<file path="config.mk">
export PLATFORM = asap7
export DESIGN_NAME = fetch_unit
export DESIGN_NICKNAME = d
export VERILOG_FILES = /design/src/rtl/fetch_unit.sv
export SDC_FILE = /design/constraint.sdc
export NUM_CORES = 1
export LEC_CHECK = 0
export BUFFER_PORTS_ARGS = -buffer_cell BUFx4_ASAP7_75t_R
export CAP_MARGIN = 20
export CORE_MARGIN = 2.5
export CORE_UTILIZATION = 50
export CORNER = TC
export CTS_CLUSTER_DIAMETER = 50
export CTS_CLUSTER_SIZE = 30
export DETAILED_ROUTE_END_ITERATION = 7
export HOLD_SLACK_MARGIN = 2.0
export PLACE_DENSITY_LB_ADDON = 0.08
export SYNTH_ARGS = -nofsm -noshare
export SYNTH_HDL_FRONTEND = slang
export SYNTH_SLANG_ARGS = --single-unit
</file>
<file path="constraint.sdc">
# times in ps, capacitances in fF
create_clock -name clock -period 305 [get_ports clock]
set_input_delay 91.5 -clock clock [delete_from_list [all_inputs] [get_ports clock]]
set_output_delay 91.5 -clock clock [all_outputs]
set_load 10 [all_outputs]
</file>
<file path="src/rtl/fetch_unit.sv">
// Instruction fetch unit: issues 8-byte-aligned I-cache requests, one at a time,
// and hands each response to Predecode as a registered packet.
// It handles Predecode redirects, which may arrive on any cycle.
// A redirect to a target that is not 4-byte aligned produces an exception packet
// instead of a cache request.
// Optional build macro FETCH_UNIT_PERF_CNT_EN adds two performance counters:
// io_perf_pkts and io_perf_flushes.
module fetch_unit #(
   parameter logic [31:0] RESET_VECTOR = 32'h8000_0000
) (
   input  logic        clock,
   input  logic        reset,
   output logic        io_icache_req_valid,
   input  logic        io_icache_req_ready,
   output logic [31:0] io_icache_req_addr,
   input  logic        io_icache_resp_valid,
   input  logic [63:0] io_icache_resp_data,
   input  logic        io_icache_resp_excp,
   input  logic [5:0]  io_icache_resp_cause,
   output logic        io_out_valid,
   input  logic        io_out_ready,
   output logic [31:0] io_Address,
   output logic [63:0] io_data,
   output logic        io_excp_vaild,
   output logic [5:0]  io_excp_cause,
   output logic [31:0] io_excpt_tval,
   output logic [3:0]  io_fetch_id,
`ifdef FETCH_UNIT_PERF_CNT_EN
   output logic [31:0] io_perf_pkts,
   output logic [31:0] io_perf_flushes,
`endif
   input  logic        io_fetch_flush,
   input  logic [3:0]  io_Redirect_ID,
   input  logic [31:0] io_Redirect_Target
);

   typedef enum logic [2:0] {S_REQ, S_WAIT, S_HOLD, S_DRAIN, S_STOP} state_t;

   state_t      state_q;
   logic [31:0] pc_q, pkt_pc_q;
   logic        misal_q;      // pending misaligned-redirect exception packet
   logic        out_valid_q, excp_q;
   logic [31:0] addr_q, tval_q;
   logic [63:0] data_q;
   logic [5:0]  cause_q;
   logic [3:0]  id_q;

   logic [31:0] pc_inc_d;
   logic        req_fire, out_fire, outstanding_d;

   assign io_icache_req_valid = (state_q == S_REQ) && !misal_q;
   assign io_icache_req_addr  = {pc_q[31:3], 3'b000};
   assign req_fire            = io_icache_req_valid && io_icache_req_ready;
   assign out_fire            = out_valid_q && io_out_ready;
   assign pc_inc_d            = {pc_q[31:3], 3'b000} + 32'd8;
   // A request is still in flight after this edge if the cache is being
   // handed one now, or one is pending and its response is not arriving now.
   assign outstanding_d = (state_q == S_REQ && req_fire) ||
                          ((state_q == S_WAIT || state_q == S_DRAIN) && !io_icache_resp_valid);

   assign io_out_valid  = out_valid_q;
   assign io_Address    = addr_q;
   assign io_data       = data_q;
   assign io_excp_vaild = excp_q;
   assign io_excp_cause = cause_q;
   assign io_excpt_tval = tval_q;
   assign io_fetch_id   = id_q;

   // Fetch FSM with registered packet outputs; flush overrides everything.
   always_ff @(posedge clock) begin
      if (reset) begin
         state_q     <= S_REQ;
         pc_q        <= RESET_VECTOR;
         pkt_pc_q    <= '0;
         misal_q     <= 1'b0;
         out_valid_q <= 1'b0;
         addr_q      <= '0;
         data_q      <= '0;
         excp_q      <= 1'b0;
         cause_q     <= '0;
         tval_q      <= '0;
         id_q        <= '0;
      end else if (io_fetch_flush) begin
         pc_q        <= io_Redirect_Target;
         id_q        <= io_Redirect_ID + 4'd1;
         out_valid_q <= 1'b0;
         misal_q     <= |io_Redirect_Target[1:0];
         state_q     <= outstanding_d ? S_DRAIN : S_REQ;
      end else begin
         case (state_q)
            S_REQ: begin
               if (misal_q) begin
                  // Misaligned target: synthesize the exception packet directly.
                  misal_q     <= 1'b0;
                  addr_q      <= pc_q;
                  data_q      <= '0;
                  excp_q      <= 1'b1;
                  cause_q     <= 6'h0;
                  tval_q      <= pc_q;
                  out_valid_q <= 1'b1;
                  state_q     <= S_HOLD;
               end else if (req_fire) begin
                  pkt_pc_q <= pc_q;
                  pc_q     <= pc_inc_d;
                  state_q  <= S_WAIT;
               end
            end
            S_WAIT: begin
               if (io_icache_resp_valid) begin
                  addr_q      <= pkt_pc_q;
                  data_q      <= io_icache_resp_data;
                  excp_q      <= io_icache_resp_excp;
                  cause_q     <= io_icache_resp_cause;
                  tval_q      <= io_icache_resp_excp ? pkt_pc_q : 32'd0;
                  out_valid_q <= 1'b1;
                  state_q     <= S_HOLD;
               end
            end
            S_HOLD: begin
               if (out_fire) begin
                  id_q        <= id_q + 4'd1;
                  out_valid_q <= 1'b0;
                  state_q     <= excp_q ? S_STOP : S_REQ;
               end
            end
            S_DRAIN: begin
               if (io_icache_resp_valid) state_q <= S_REQ;
            end
            S_STOP: ;
            default: state_q <= S_REQ;
         endcase
      end
   end

`ifdef FETCH_UNIT_PERF_CNT_EN
   logic [31:0] perf_pkts_q, perf_flushes_q;
   assign io_perf_pkts    = perf_pkts_q;
   assign io_perf_flushes = perf_flushes_q;

   // Delivered-packet and flush-cycle counters, free-running with wrap.
   always_ff @(posedge clock) begin
      if (reset) begin
         perf_pkts_q    <= '0;
         perf_flushes_q <= '0;
      end else begin
         if (out_fire)       perf_pkts_q    <= perf_pkts_q + 32'd1;
         if (io_fetch_flush) perf_flushes_q <= perf_flushes_q + 32'd1;
      end
   end
`endif

endmodule

</file>
<file path="asap7_excerpts/config.mk">
# From asap7/config.mk (excerpt)
# A value set with ?= is a default, which the design's own settings replace.
export DONT_USE_CELLS          = *x1p*_ASAP7* *xp*_ASAP7*
export DONT_USE_CELLS          += SDF* ICG*
export IO_PLACER_H             ?= M4
export IO_PLACER_V             ?= M5
export PLACE_DENSITY ?= 0.60
export MIN_ROUTING_LAYER       ?= M2
export MIN_CLK_ROUTING_LAYER   ?= M4
export MAX_ROUTING_LAYER       ?= M7
</file>
<file path="asap7_excerpts/tech.lef">
# From asap7/lef/asap7_tech_1x_201209.lef (excerpt)
LAYER M2
  TYPE ROUTING ;
  DIRECTION HORIZONTAL ;
  WIDTH 0.018 ;
  PITCH 0.045 0.036 ;
END M2
LAYER M3
  TYPE ROUTING ;
  DIRECTION VERTICAL ;
  PITCH 0.036 ;
  WIDTH 0.018 ;
END M3
LAYER M4
  TYPE ROUTING ;
  DIRECTION HORIZONTAL ;
  PITCH 0.048 ;
  WIDTH 0.024 ;
END M4
LAYER M5
  TYPE ROUTING ;
  DIRECTION VERTICAL ;
  PITCH 0.048 ;
  WIDTH 0.024 ;
END M5
LAYER M6
  TYPE ROUTING ;
  DIRECTION HORIZONTAL ;
  PITCH 0.064 ;
  WIDTH 0.032 ;
END M6
LAYER M7
  TYPE ROUTING ;
  DIRECTION VERTICAL ;
  PITCH 0.064 ;
  WIDTH 0.032 ;
  TYPE ROUTING ;
  DIRECTION VERTICAL ;
END M7
# From asap7/lef/asap7sc7p5t_28_R_1x_220121a.lef (excerpt)
SITE asap7sc7p5t
  CLASS CORE ;
  SIZE 0.054 BY 0.270 ;
END asap7sc7p5t
</file>
<file path="asap7_excerpts/setRC.tcl">
# From asap7/setRC.tcl (excerpt)
# Resistance in kohm and capacitance in fF, per um of wire. Final timing uses extracted values instead.
set_layer_rc -layer M2 -resistance 4.62311E-02 -capacitance 1.84542E-01
set_layer_rc -layer M3 -resistance 3.63251E-02 -capacitance 1.53955E-01
set_layer_rc -layer M4 -resistance 2.03083E-02 -capacitance 1.89434E-01
set_layer_rc -layer M5 -resistance 1.93005E-02 -capacitance 1.71593E-01
set_layer_rc -layer M6 -resistance 1.18619E-02 -capacitance 1.76146E-01
set_layer_rc -layer M7 -resistance 1.25311E-02 -capacitance 1.47030E-01
set_wire_rc -signal -resistance 3.23151E-02 -capacitance 1.73323E-01
set_wire_rc -clock -resistance 5.13971E-02 -capacitance 1.44549E-01
</file>
<file path="asap7_excerpts/cells.lib">
/* An excerpt, not the whole library; the values are those that the flow read. Cells: for some kinds
   of gate, the type with the most total area after synthesis of run 1. Some cells of the worst
   setup path after synthesis of run 1 are included. Delay tables are given for some arcs of that
   path, cut to the rows and columns near its slews and loads. Of an arc's conditions, only those
   that set its delay on the path are kept. All files have the units and conditions of the first.
   Everything else is left out. */
/* asap7/lib/NLDM/asap7sc7p5t_AO_RVT_TT_nldm_211120.lib.gz */
library (asap7sc7p5t_AO_RVT_TT_nldm_211120) {
  delay_model : table_lookup;
  capacitive_load_unit (1,ff);
  leakage_power_unit : "1pW";
  time_unit : "1ps";
  voltage_unit : "1V";
  nom_temperature : 25;
  nom_voltage : 0.7;
  operating_conditions (PVT_0P7V_25C) {
    process : 1;
    temperature : 25;
    voltage : 0.7;
  }
  lu_table_template (delay_template_7x7_x1) {
    variable_1 : input_net_transition;
    variable_2 : total_output_net_capacitance;
  }
  cell (AOI211x1_ASAP7_75t_R) {
    area : 0.17496;
    leakage_power () {
      value : 89.8689;
    }
    pin (Y) {
      direction : output;
      function : "(!A1 * !B * !C) + (!A2 * !B * !C)";
    }
    pin (A1) {
      direction : input;
      capacitance : 0.821352;
      rise_capacitance : 0.813361;
      fall_capacitance : 0.821352;
    }
    pin (A2) {
      direction : input;
      capacitance : 0.905058;
      rise_capacitance : 0.889274;
      fall_capacitance : 0.905058;
    }
    pin (B) {
      direction : input;
      capacitance : 0.880672;
      rise_capacitance : 0.866963;
      fall_capacitance : 0.880672;
    }
    pin (C) {
      direction : input;
      capacitance : 0.96419;
      rise_capacitance : 0.96419;
      fall_capacitance : 0.96351;
    }
  }
  cell (AOI21x1_ASAP7_75t_R) {
    area : 0.11664;
    pin (Y) {
      direction : output;
      function : "(!A1 * !B) + (!A2 * !B)";
      timing () {
        related_pin : "B";
        timing_sense : negative_unate;
        timing_type : combinational;
        when : "(A1 * !A2)";
        cell_rise (delay_template_7x7_x1) {
          index_1 ("10, 20, 40");
          index_2 ("2.88, 5.76");
          values ( \
            "20.4118, 31.6265", \
            "23.5692, 34.8207", \
            "30.0869, 41.5055" \
          );
        }
      }
    }
    pin (A1) {
      direction : input;
      capacitance : 1.11252;
      rise_capacitance : 1.09883;
      fall_capacitance : 1.11252;
    }
    pin (A2) {
      direction : input;
      capacitance : 0.963289;
      rise_capacitance : 0.963289;
      fall_capacitance : 0.962465;
    }
    pin (B) {
      direction : input;
      capacitance : 1.13437;
      rise_capacitance : 1.13437;
      fall_capacitance : 1.1324;
    }
  }
}
/* asap7/lib/NLDM/asap7sc7p5t_INVBUF_RVT_TT_nldm_220122.lib.gz */
library (asap7sc7p5t_INVBUF_RVT_TT_nldm_211120) {
  lu_table_template (delay_template_7x7_x1) {
    variable_1 : input_net_transition;
    variable_2 : total_output_net_capacitance;
  }
  cell (BUFx2_ASAP7_75t_R) {
    area : 0.0729;
    leakage_power () {
      value : 136.426;
    }
    pin (Y) {
      direction : output;
      function : "A";
      timing () {
        related_pin : "A";
        timing_sense : positive_unate;
        timing_type : combinational;
        cell_rise (delay_template_7x7_x1) {
          index_1 ("10, 20, 40, 80, 160");
          index_2 ("2.88, 5.76");
          values ( \
            "22.2233, 28.3809", \
            "25.515, 31.5351", \
            "31.04, 37.1229", \
            "38.488, 44.615", \
            "48.4698, 54.6971" \
          );
        }
        cell_fall (delay_template_7x7_x1) {
          index_1 ("5, 10, 20");
          index_2 ("5.76, 11.52");
          values ( \
            "26.7805, 36.4587", \
            "28.4881, 38.1668", \
            "32.0155, 41.7962" \
          );
        }
      }
    }
    pin (A) {
      direction : input;
      capacitance : 0.534279;
      rise_capacitance : 0.534279;
      fall_capacitance : 0.53423;
    }
  }
}
/* asap7/lib/NLDM/asap7sc7p5t_OA_RVT_TT_nldm_211120.lib.gz */
library (asap7sc7p5t_OA_RVT_TT_nldm_211120) {
  lu_table_template (delay_template_7x7_x1) {
    variable_1 : input_net_transition;
    variable_2 : total_output_net_capacitance;
  }
  cell (OA21x2_ASAP7_75t_R) {
    area : 0.10206;
    pin (Y) {
      direction : output;
      function : "(A1 * B) + (A2 * B)";
      timing () {
        related_pin : "A2";
        timing_sense : positive_unate;
        timing_type : combinational;
        cell_rise (delay_template_7x7_x1) {
          index_1 ("10, 20");
          index_2 ("1.44, 2.88");
          values ( \
            "21.9589, 25.6327", \
            "25.0815, 28.7889" \
          );
        }
      }
    }
    pin (A1) {
      direction : input;
      capacitance : 0.554684;
      rise_capacitance : 0.547145;
      fall_capacitance : 0.554684;
    }
    pin (A2) {
      direction : input;
      capacitance : 0.584891;
      rise_capacitance : 0.583924;
      fall_capacitance : 0.584891;
    }
    pin (B) {
      direction : input;
      capacitance : 0.572654;
      rise_capacitance : 0.572654;
      fall_capacitance : 0.565111;
    }
  }
}
/* asap7/lib/NLDM/asap7sc7p5t_SEQ_RVT_TT_nldm_220123.lib */
library (asap7sc7p5t_SEQ_RVT_TT_nldm_220123) {
  cell (DFFHQNx1_ASAP7_75t_R) {
    area : 0.2916;
    leakage_power () {
      value : 229.737;
    }
    pin (QN) {
      direction : output;
      function : "IQN";
    }
    pin (CLK) {
      direction : input;
      capacitance : 0.474736;
      rise_capacitance : 0.474467;
      fall_capacitance : 0.474736;
    }
    pin (D) {
      direction : input;
      capacitance : 0.558822;
      rise_capacitance : 0.558822;
      fall_capacitance : 0.555706;
    }
    ff (IQN,IQNN) {
      clocked_on : "CLK";
      next_state : "!D";
    }
  }
}
/* asap7/lib/NLDM/asap7sc7p5t_SIMPLE_RVT_TT_nldm_211120.lib.gz */
library (asap7sc7p5t_SIMPLE_RVT_TT_nldm_211120) {
  lu_table_template (delay_template_7x7_x1) {
    variable_1 : input_net_transition;
    variable_2 : total_output_net_capacitance;
  }
  cell (AND3x1_ASAP7_75t_R) {
    area : 0.08748;
    leakage_power () {
      value : 100.76;
    }
    pin (Y) {
      direction : output;
      function : "(A * B * C)";
      timing () {
        related_pin : "B";
        timing_sense : positive_unate;
        timing_type : combinational;
        cell_rise (delay_template_7x7_x1) {
          index_1 ("20, 40, 80");
          index_2 ("0.72, 1.44, 2.88");
          values ( \
            "26.3619, 30.0796, 36.5231", \
            "30.2558, 34.1009, 40.6426", \
            "36.0929, 39.9638, 46.6283" \
          );
        }
      }
    }
    pin (A) {
      direction : input;
      capacitance : 0.589755;
      rise_capacitance : 0.589102;
      fall_capacitance : 0.589755;
    }
    pin (B) {
      direction : input;
      capacitance : 0.553015;
      rise_capacitance : 0.553015;
      fall_capacitance : 0.541101;
    }
    pin (C) {
      direction : input;
      capacitance : 0.55229;
      rise_capacitance : 0.55229;
      fall_capacitance : 0.539277;
    }
  }
  cell (OR2x2_ASAP7_75t_R) {
    area : 0.08748;
    pin (Y) {
      direction : output;
      function : "(A) + (B)";
      timing () {
        related_pin : "A";
        timing_sense : positive_unate;
        timing_type : combinational;
        cell_fall (delay_template_7x7_x1) {
          index_1 ("10, 20, 40, 80");
          index_2 ("1.44, 2.88");
          values ( \
            "24.6665, 28.09", \
            "27.2694, 30.695", \
            "31.9169, 35.3714", \
            "38.7276, 42.3863" \
          );
        }
      }
    }
    pin (A) {
      direction : input;
      capacitance : 0.506717;
      rise_capacitance : 0.495458;
      fall_capacitance : 0.506717;
    }
    pin (B) {
      direction : input;
      capacitance : 0.520764;
      rise_capacitance : 0.520764;
      fall_capacitance : 0.519559;
    }
  }
}
</file>
---- Use of the excerpt's cells after synthesis of run 1 ----
instances and area
  cell type                      number  area (sq um)
  DFFHQNx1                       208     60.653
  AOI211x1                       64      11.197
  AND3x1                         121     10.585
  BUFx2                          120     8.748
  OA21x2                         83      8.471
  AOI21x1                        11      1.283
  OR2x2                          12      1.050
  types not in the excerpt (28)  583     48.668
  total                          1202    150.655

---- Slew, load and delay along the worst setup path after synthesis of run 1 ----
OpenSTA, ideal clock, no wires.
start of the path
  kind .................................... input -> register
  input arrival ........................... 91.5 ps
arc by arc
  cell type  arc      edges         input transition (ps)  fanout  output load (fF)  arc delay (ps)
  BUFx2      A to Y   fall to fall  0.0                    9       5.90              25.3
  OR2x2      A to Y   fall to fall  24.1                   2       1.70              28.8
  AOI21x1    B to Y   fall to rise  12.6                   9       4.81              28.7
  BUFx2      A to Y   rise to rise  48.3                   10      4.69              36.4
  BUFx2      A to Y   rise to rise  25.2                   10      5.53              32.5
  AND3x1     B to Y   rise to rise  28.1                   1       0.58              27.2
  OA21x2     A2 to Y  rise to rise  12.0                   1       0.56              20.3
end of the path
  data arrival time ....................... 290.9 ps
  required time ........................... 287.0 ps
  path slack .............................. -3.8 ps

==> impl_results.md, run 1 <==
- Proportion of power drawn by the clock network: 20.2%
- Final worst slack: -7.74 ps
- Core area: 294 µm²
- Mean routed wirelength per cell: 2.49 µm
- Max-cap viol count: 0
- Number of vias after detailed routing: 11633
- WP buf/inv: 1
- Critical Path Slowest Stage Cell: DFFHQNx2
- GR Overflow Total: 0
- Sw frac: between 30% and 40%
- Count of clock tree sinks: approximately 210
- Area added between synthesis and finish: 27.5%
- Pin count of the biggest net entering global routing: 71
- Maximum vdd drop: ~4400 µV
- Post-Synthesis Cells: 1202
- Status: finished with violations
- Number of primary I/O pins: 286
- Number of antenna-violating nets in the routed design: 0
- Number of stages on the worst hold path: 2
- FP Rows: 63
- Fmax: around 3200 MHz
- 1st-iter DRT viols: around 300
- Crit path arrival time: 221 ps
- Element type at the critical path end: output pin
- Dominant synthesized flop cell: DFFHQNx1
- Cell area after synthesis: ~150 µm²
- Top cells by area in the synthesized netlist: DFFHQNx1 40%, AOI211x1 7.4%, AND3x1 7.0%
- Worst slew margin relative to its limit: 50.7%
- Number of distinct library cell variants in the gate-level netlist after synthesis: 35
- Share of layout cells above drive strength 1: between 40% and 50%
- Part of the cycle the worst path needs: 103%
- Total routed wirelength: 4070 µm
- CTS tree: done
- Post-synth top cells: 208 x DFFHQNx1, 179 x INVx1, 121 x AND3x1
- Startpoint types: flip-flop
- Top-area cell type share of the netlist area: between 40% and 50%
- Worst clock skew on the final layout: 8.51 ps
- Number of antenna cells inserted: 0
- Initial DRT Pass Iterations: 4
- Highest cell delay on the worst timing path: 64 ps
- Max-slew violation total from the final report: 0
- Via density: between 7 and 8
- Final critical delay including setup and external delays: 313 ps
- Wire length of the first global-routing pass: 5950 µm
- Failing checks: setup timing
- Overall die height: 22.4 µm
- Cell accounting for the most synthesized area: DFFHQNx1
- Vias in the first global route: 10271
- Register bit total from synthesis: 208
- Transition at the pin with the smallest max-transition slack: 158 ps
- Starting density of the core: 51.3%
- Routability-driven placement congestion ratio: between 0.5 and 0.6
- Sequential Power Share: 50.8%
- IO Port Bufs: 282
- Layout Cells excl Fill: 1635
- DRC viols: 0
- # placed instances: 1536
- Clk buf depth: 3
- Number of buffers inserted for hold repair after clock tree synthesis: 0
- CP Class: reg -> out
- HPWL after detailed placement: around 3000 µm
- Cell at the root of the clock tree: BUFx4
- Most used standard cell by instance count after synthesis: DFFHQNx1
- CTS Buf Count: 10
- Cell family with most CP delay: flip-flops
- Fraction of synthesis flops using an asynchronous set or reset pin: 0%
- Number of nets at the end of the flow: 1622
- Net Sw Power: around 560 µW
- Clock-pin slew reported for the worst setup and hold paths after clock tree synthesis: 35 ps
- Required time at the endpoint of the critical path: roughly 210 ps
- Share of total power in combinational logic: roughly 29%
- Mapped Avg Cell Area: 0.125 µm²
- Later-pin clock latency in the skew report: 90 ps
- Total Die Area: 500 µm²
- Overall track demand over capacity in global routing: 9.17%
- Leakage: 0.207 µW
- Maximum fanout count along the critical path: 2
- Tot Pwr: 1750 µW
- Series of cell instances along the critical path: AND4x2 > BUFx6f
- Setup repair after global routing missed its margin: true
- Final setup viols: 5
- Worst hold path type: in -> reg
- Final Hold Violating Endpoints: 0
- Fraction of the yosys area taken by sequential cells: 40.3%
- Power density over the cells: 9140 nW/µm²
- Number of warnings printed during yosys synthesis: 1
- Cell depth of the worst setup path: 2
- Width of the chip: approximately 22 µm
- P_int: 1190 µW
- Reg2reg path depth: 7
- CTS H-tree depth: 1
- Filler cell count: approximately 1600
-- routing by layer --
layer	GRT usage (%)	routed length (µm)	up-vias	share of wire, %
M7	0	0	-	0
M6	0	0	0	0
M5	3.64	270	0	6.6
M4	4.99	529	165	13
M3	16.6	1780	749	44
M2	19.9	1490	6154	37
M1	-	-	4565	-
-- sequential cells by signal, indices dropped and copies added, names as in the netlist --
signal and count:
io_data 64, io_Address 32, io_excpt_tval 32, pc_q 32
pkt_pc_q 32, io_excp_cause 6, io_fetch_id 4, state_q 3
io_excp_vaild 1, io_out_valid 1, misal_q 1
-- per-stage QoR --
| stage | hold slack (ps) | worst slack (ps) | TNS, ps | util [%] | area (µm²) |
|---|---|---|---|---|---|
| after floorplan | 56.4 | 0.596 | 0 | - | 151 |
| after global placement | 58.2 | 0.425 | 0 | 61.2 | 180 |
| after detailed placement | 57.8 | -0.195 | -0.195 | 61.2 | 180 |
| after CTS | 16.8 | -9.17 | -14.6 | 63.2 | 186 |
| after global routing | 12.7 | -16.3 | -117 | 65.4 | 192 |
| final | 18.7 | -7.74 | -18.3 | 65.4 | 192 |
-- final timing paths --
| kind | end | startpoint | slack (ps) |
|---|---|---|---|
| worst min-delay path | io_Address[19] | reset | 19 |
| worst min register to register | io_Address[12] | io_Address[12] | 57 |
| worst max register to register | pc_q[15] | pc_q[4] | -6 |
| worst max-delay path | io_icache_req_valid | state_q[0] | -8 |
-- area by class of cell --
cell class	instances	area, µm²	share of cell area, %
flip-flops and latches	208	60.7	31.6
multi-input cells	684	72.4	37.7
repair buffers	422	44.9	23.4
tie cells	3	0.131	0.0683
clock buffers	12	1.82	0.949
inverters	180	8.54	4.45
well taps	126	3.67	1.91
-- power by group through the flow --
stage                     clock (µW)  combinational, µW  sequential (µW)
final                            354                509              891
after global routing             378                529              894
after CTS                        358                485              892
after detailed placement           0                465              928
after global placement             0                464              928
after floorplan                    0                338              926
-- logic make-up (layout without fill, tap and decap cells) --
| group | Yosys count | after routing | synth area share (%) |
|---|---|---|---|
| xor+xnor | 19 | 19 | 2.10 |
| other cells | 1 | 3 | 0.0290 |
| simple gates | 399 | 399 | 23.8 |
| flops | 208 | 208 | 40.3 |
| buf+inv | 309 | 614 | 11.7 |
| compound gates | 266 | 266 | 22.1 |
-- layout by cell type (no fill, tap or decap), types with 35 or more instances in the layout --
master,n
BUFx4,254
DFFHQNx1,207
INVx1,151
AND3x1,121
BUFx3,111
AND2x2,86
OA21x2,83
NAND2x1,76
OA211x2,73
AOI211x1,64
OR3x1,54
BUFx6f,35
-- repair_timing --
action / 4_1_cts / 5_1_grt
gates resized for setup: 76 / 30
hold endpoints to repair: 0 / 0
cloned: 0 / 2
setup buffers: 32 / 55
pin swaps: 15 / 16
setup endpoints to repair: 36 / 78
Power figures use the tool's default switching activity.
==> run 2: changes to the inputs <==
--- a/config.mk
+++ b/config.mk
@@ -13,8 +13,10 @@
 export CTS_CLUSTER_DIAMETER = 50
 export CTS_CLUSTER_SIZE = 30
 export DETAILED_ROUTE_END_ITERATION = 7
+export GPL_ROUTABILITY_DRIVEN = 0
 export HOLD_SLACK_MARGIN = 2.0
 export PLACE_DENSITY_LB_ADDON = 0.08
+export SKIP_CTS_REPAIR_TIMING = 1
 export SYNTH_ARGS = -nofsm -noshare
 export SYNTH_HDL_FRONTEND = slang
 export SYNTH_SLANG_ARGS = --single-unit
==> run 2 against run 1 <==
  * The flow still finishes with violations (setup timing)
  * Final cell count is 0.61% higher
  * Worst hold slack better by 1.3 ps
  * Die area stayed put
  * Fmax is 3.8% lower
  * Critical path depth is 6 higher
  * Flip-flop and latch count stayed put
==> impl_results.md, run 2 (synthesis results as in run 1) <==
- Status: finished with violations
- Failing checks: setup timing
- Leakage: 0.213 µW
- Final Hold Violating Endpoints: 0
- Share of total power in combinational logic: 29.7%
- Total Die Area: 500 µm²
- Max-cap viol count: 0
- Sequential Power Share: between 50% and 60%
- Initial DRT Pass Iterations: 4
- Final setup viols: 123
- Area added between synthesis and finish: 29.3%
- FP Rows: 63
- Transition at the pin with the smallest max-transition slack: roughly 160 ps
- Worst slew margin relative to its limit: between 50% and 60%
- Fmax: approximately 3000 MHz
- Maximum fanout count along the critical path: 20
- Number of antenna-violating nets in the routed design: 0
- Number of antenna cells inserted: 0
- Required time at the endpoint of the critical path: roughly 380 ps
- WL M3: 1820 µm
- Later-pin clock latency in the skew report: 93 ps
- Number of stages on the worst hold path: 2
- Net Sw Power: 566 µW
- P_int: 1200 µW
- Part of the cycle the worst path needs: 107%
- Area taken by flip-flops and latches: just over 60 µm²
- Min-Delay Startpoint: reset
- Most common cell after layout, fill and taps aside: BUFx4
- Proportion of power drawn by the clock network: 19.9%
- Commonest cells after routing, fill and taps aside: 253 x BUFx4, 207 x DFFHQNx1, 149 x INVx1, 121 x AND3x1, 115 x BUFx3
- Pin count of the biggest net entering global routing: 71
- Largest register FFs: 64
- Starting density of the core: 51.3%
- Minimum setup slack among reg-to-reg paths: -20 ps
- 1st-iter DRT viols: between 200 and 300
- IO Port Bufs: 282
- Total routed wirelength: 4180 µm
- Sw frac: 32.0%
- Count of clock tree sinks: 208
- Cell at the root of the clock tree: BUFx4
- Wire length on M2: 1540 µm
- Worst clock skew on the final layout: 11.7 ps
- Destination of the worst register-to-register timing path: io_Address[23]
- Vias in the first global route: 10080
- Width of the chip: 22.4 µm
- Clock-pin slew reported for the worst setup and hold paths after clock tree synthesis: 35 ps
- Share of layout cells above drive strength 1: 49.4%
- Core area: about 290 µm²
- CTS tree: done
- CTS H-tree depth: 1
- Number of primary I/O pins: 286
- Setup repair after global routing missed its margin: true
- Hold Slack: between 15 and 20 ps
- Power density over the cells: 9090 nW/µm²
- Top layer reached by signal wires: M5
- Mean routed wirelength per cell: 2.54 µm
- HPWL after detailed placement: between 2000 and 3000 µm
- Filler cell count: about 1600
- Area of combinational cells with multiple inputs: 72.5 µm²
- Number of vias after detailed routing: roughly 12000
- Final critical delay including setup and external delays: 325 ps
- Crit path arrival time: 404 ps
- Wire length of the first global-routing pass: 5880 µm
- Final std cell area, no fill: 195 µm²
- Element type at the critical path end: flip-flop
- Maximum vdd drop: about 4400 µV
- Number of nets at the end of the flow: 1632
- Placement Setup Slack: -0.195 ps
- Clk buf depth: 3
- Area after detailed placement: 180 µm²
- Reg2reg path depth: 8
- Overall track demand over capacity in global routing: 9.06%
- CP Class: reg -> reg
- Final worst slack: -20.2 ps
- CTS Buf Count: 10
- Source of the worst register-to-register timing path: state_q[0]
- Setup TNS: -954 ps
- Endpoint with the worst hold slack: io_Address[19]
- Max-slew violation total from the final report: 0
- Overall die height: 22.4 µm
- Startpoint types: flip-flop
- Worst hold path type: in -> reg
- DRC viols: 0
- Detailed-routed wire length on M4: 540 µm
- GR Overflow Total: 0
- Via density: 7.15
[run 2: power groups by stage]
stage | Sequential (µW) | Clock (µW) | Combinational (µW)
2_1_floorplan | 926 | 0 | 338
3_3_place_gp | 928 | 0 | 464
3_5_place_dp | 928 | 0 | 465
4_1_cts | 893 | 358 | 466
5_1_grt | 894 | 378 | 545
6_report | 892 | 353 | 525
[run 2: critical path: stages, from the launching register on]
cell      delay, ps
DFFHQNx2         76
BUFx6f           25
BUFx6f           17
BUFx6f           17
NAND2x2          12
AOI21x1          37
BUFx4            62
OA211x2          49
AOI211x1         14
[run 2: worst max-delay path by stage]
stage                           from                   to  depth (start not counted)  slack [ps]
after global placement       pc_q[6]             pc_q[17]                          6         0.4
after detailed placement     pc_q[6]             pc_q[17]                          6        -0.2
after floorplan           state_q[0]             pc_q[15]                          7         0.6
final                     state_q[0]       io_Address[23]                          8         -20
after global routing      state_q[0]       io_Address[23]                          8         -30
after CTS                 state_q[0]  io_icache_req_valid                          2         -42
[run 2: through the flow]
step,cells,total power [µW],utilization (%)
after floorplan,1204,1260,-
after global placement,1536,1390,61.2
after detailed placement,1536,1390,61.2
after CTS,1548,1720,61.8
after global routing,1645,1820,66.3
final,1645,1770,66.3
[run 2: area by class of cell]
type | instances | area share, %
multi-input cells | 684 | 37.2
flip-flops and latches | 208 | 31.2
repair buffers | 432 | 24.3
inverters | 180 | 4.42
well taps | 126 | 1.89
clock buffers | 12 | 0.936
tie cells | 3 | 0.0674
[run 2: layer usage]
metal	vias to the layer above	global-route usage (%)
M1	4587	-
M2	6250	19.7
M3	766	16.2
M4	157	5.04
M5	0	3.72
M6	0	0
M7	-	0
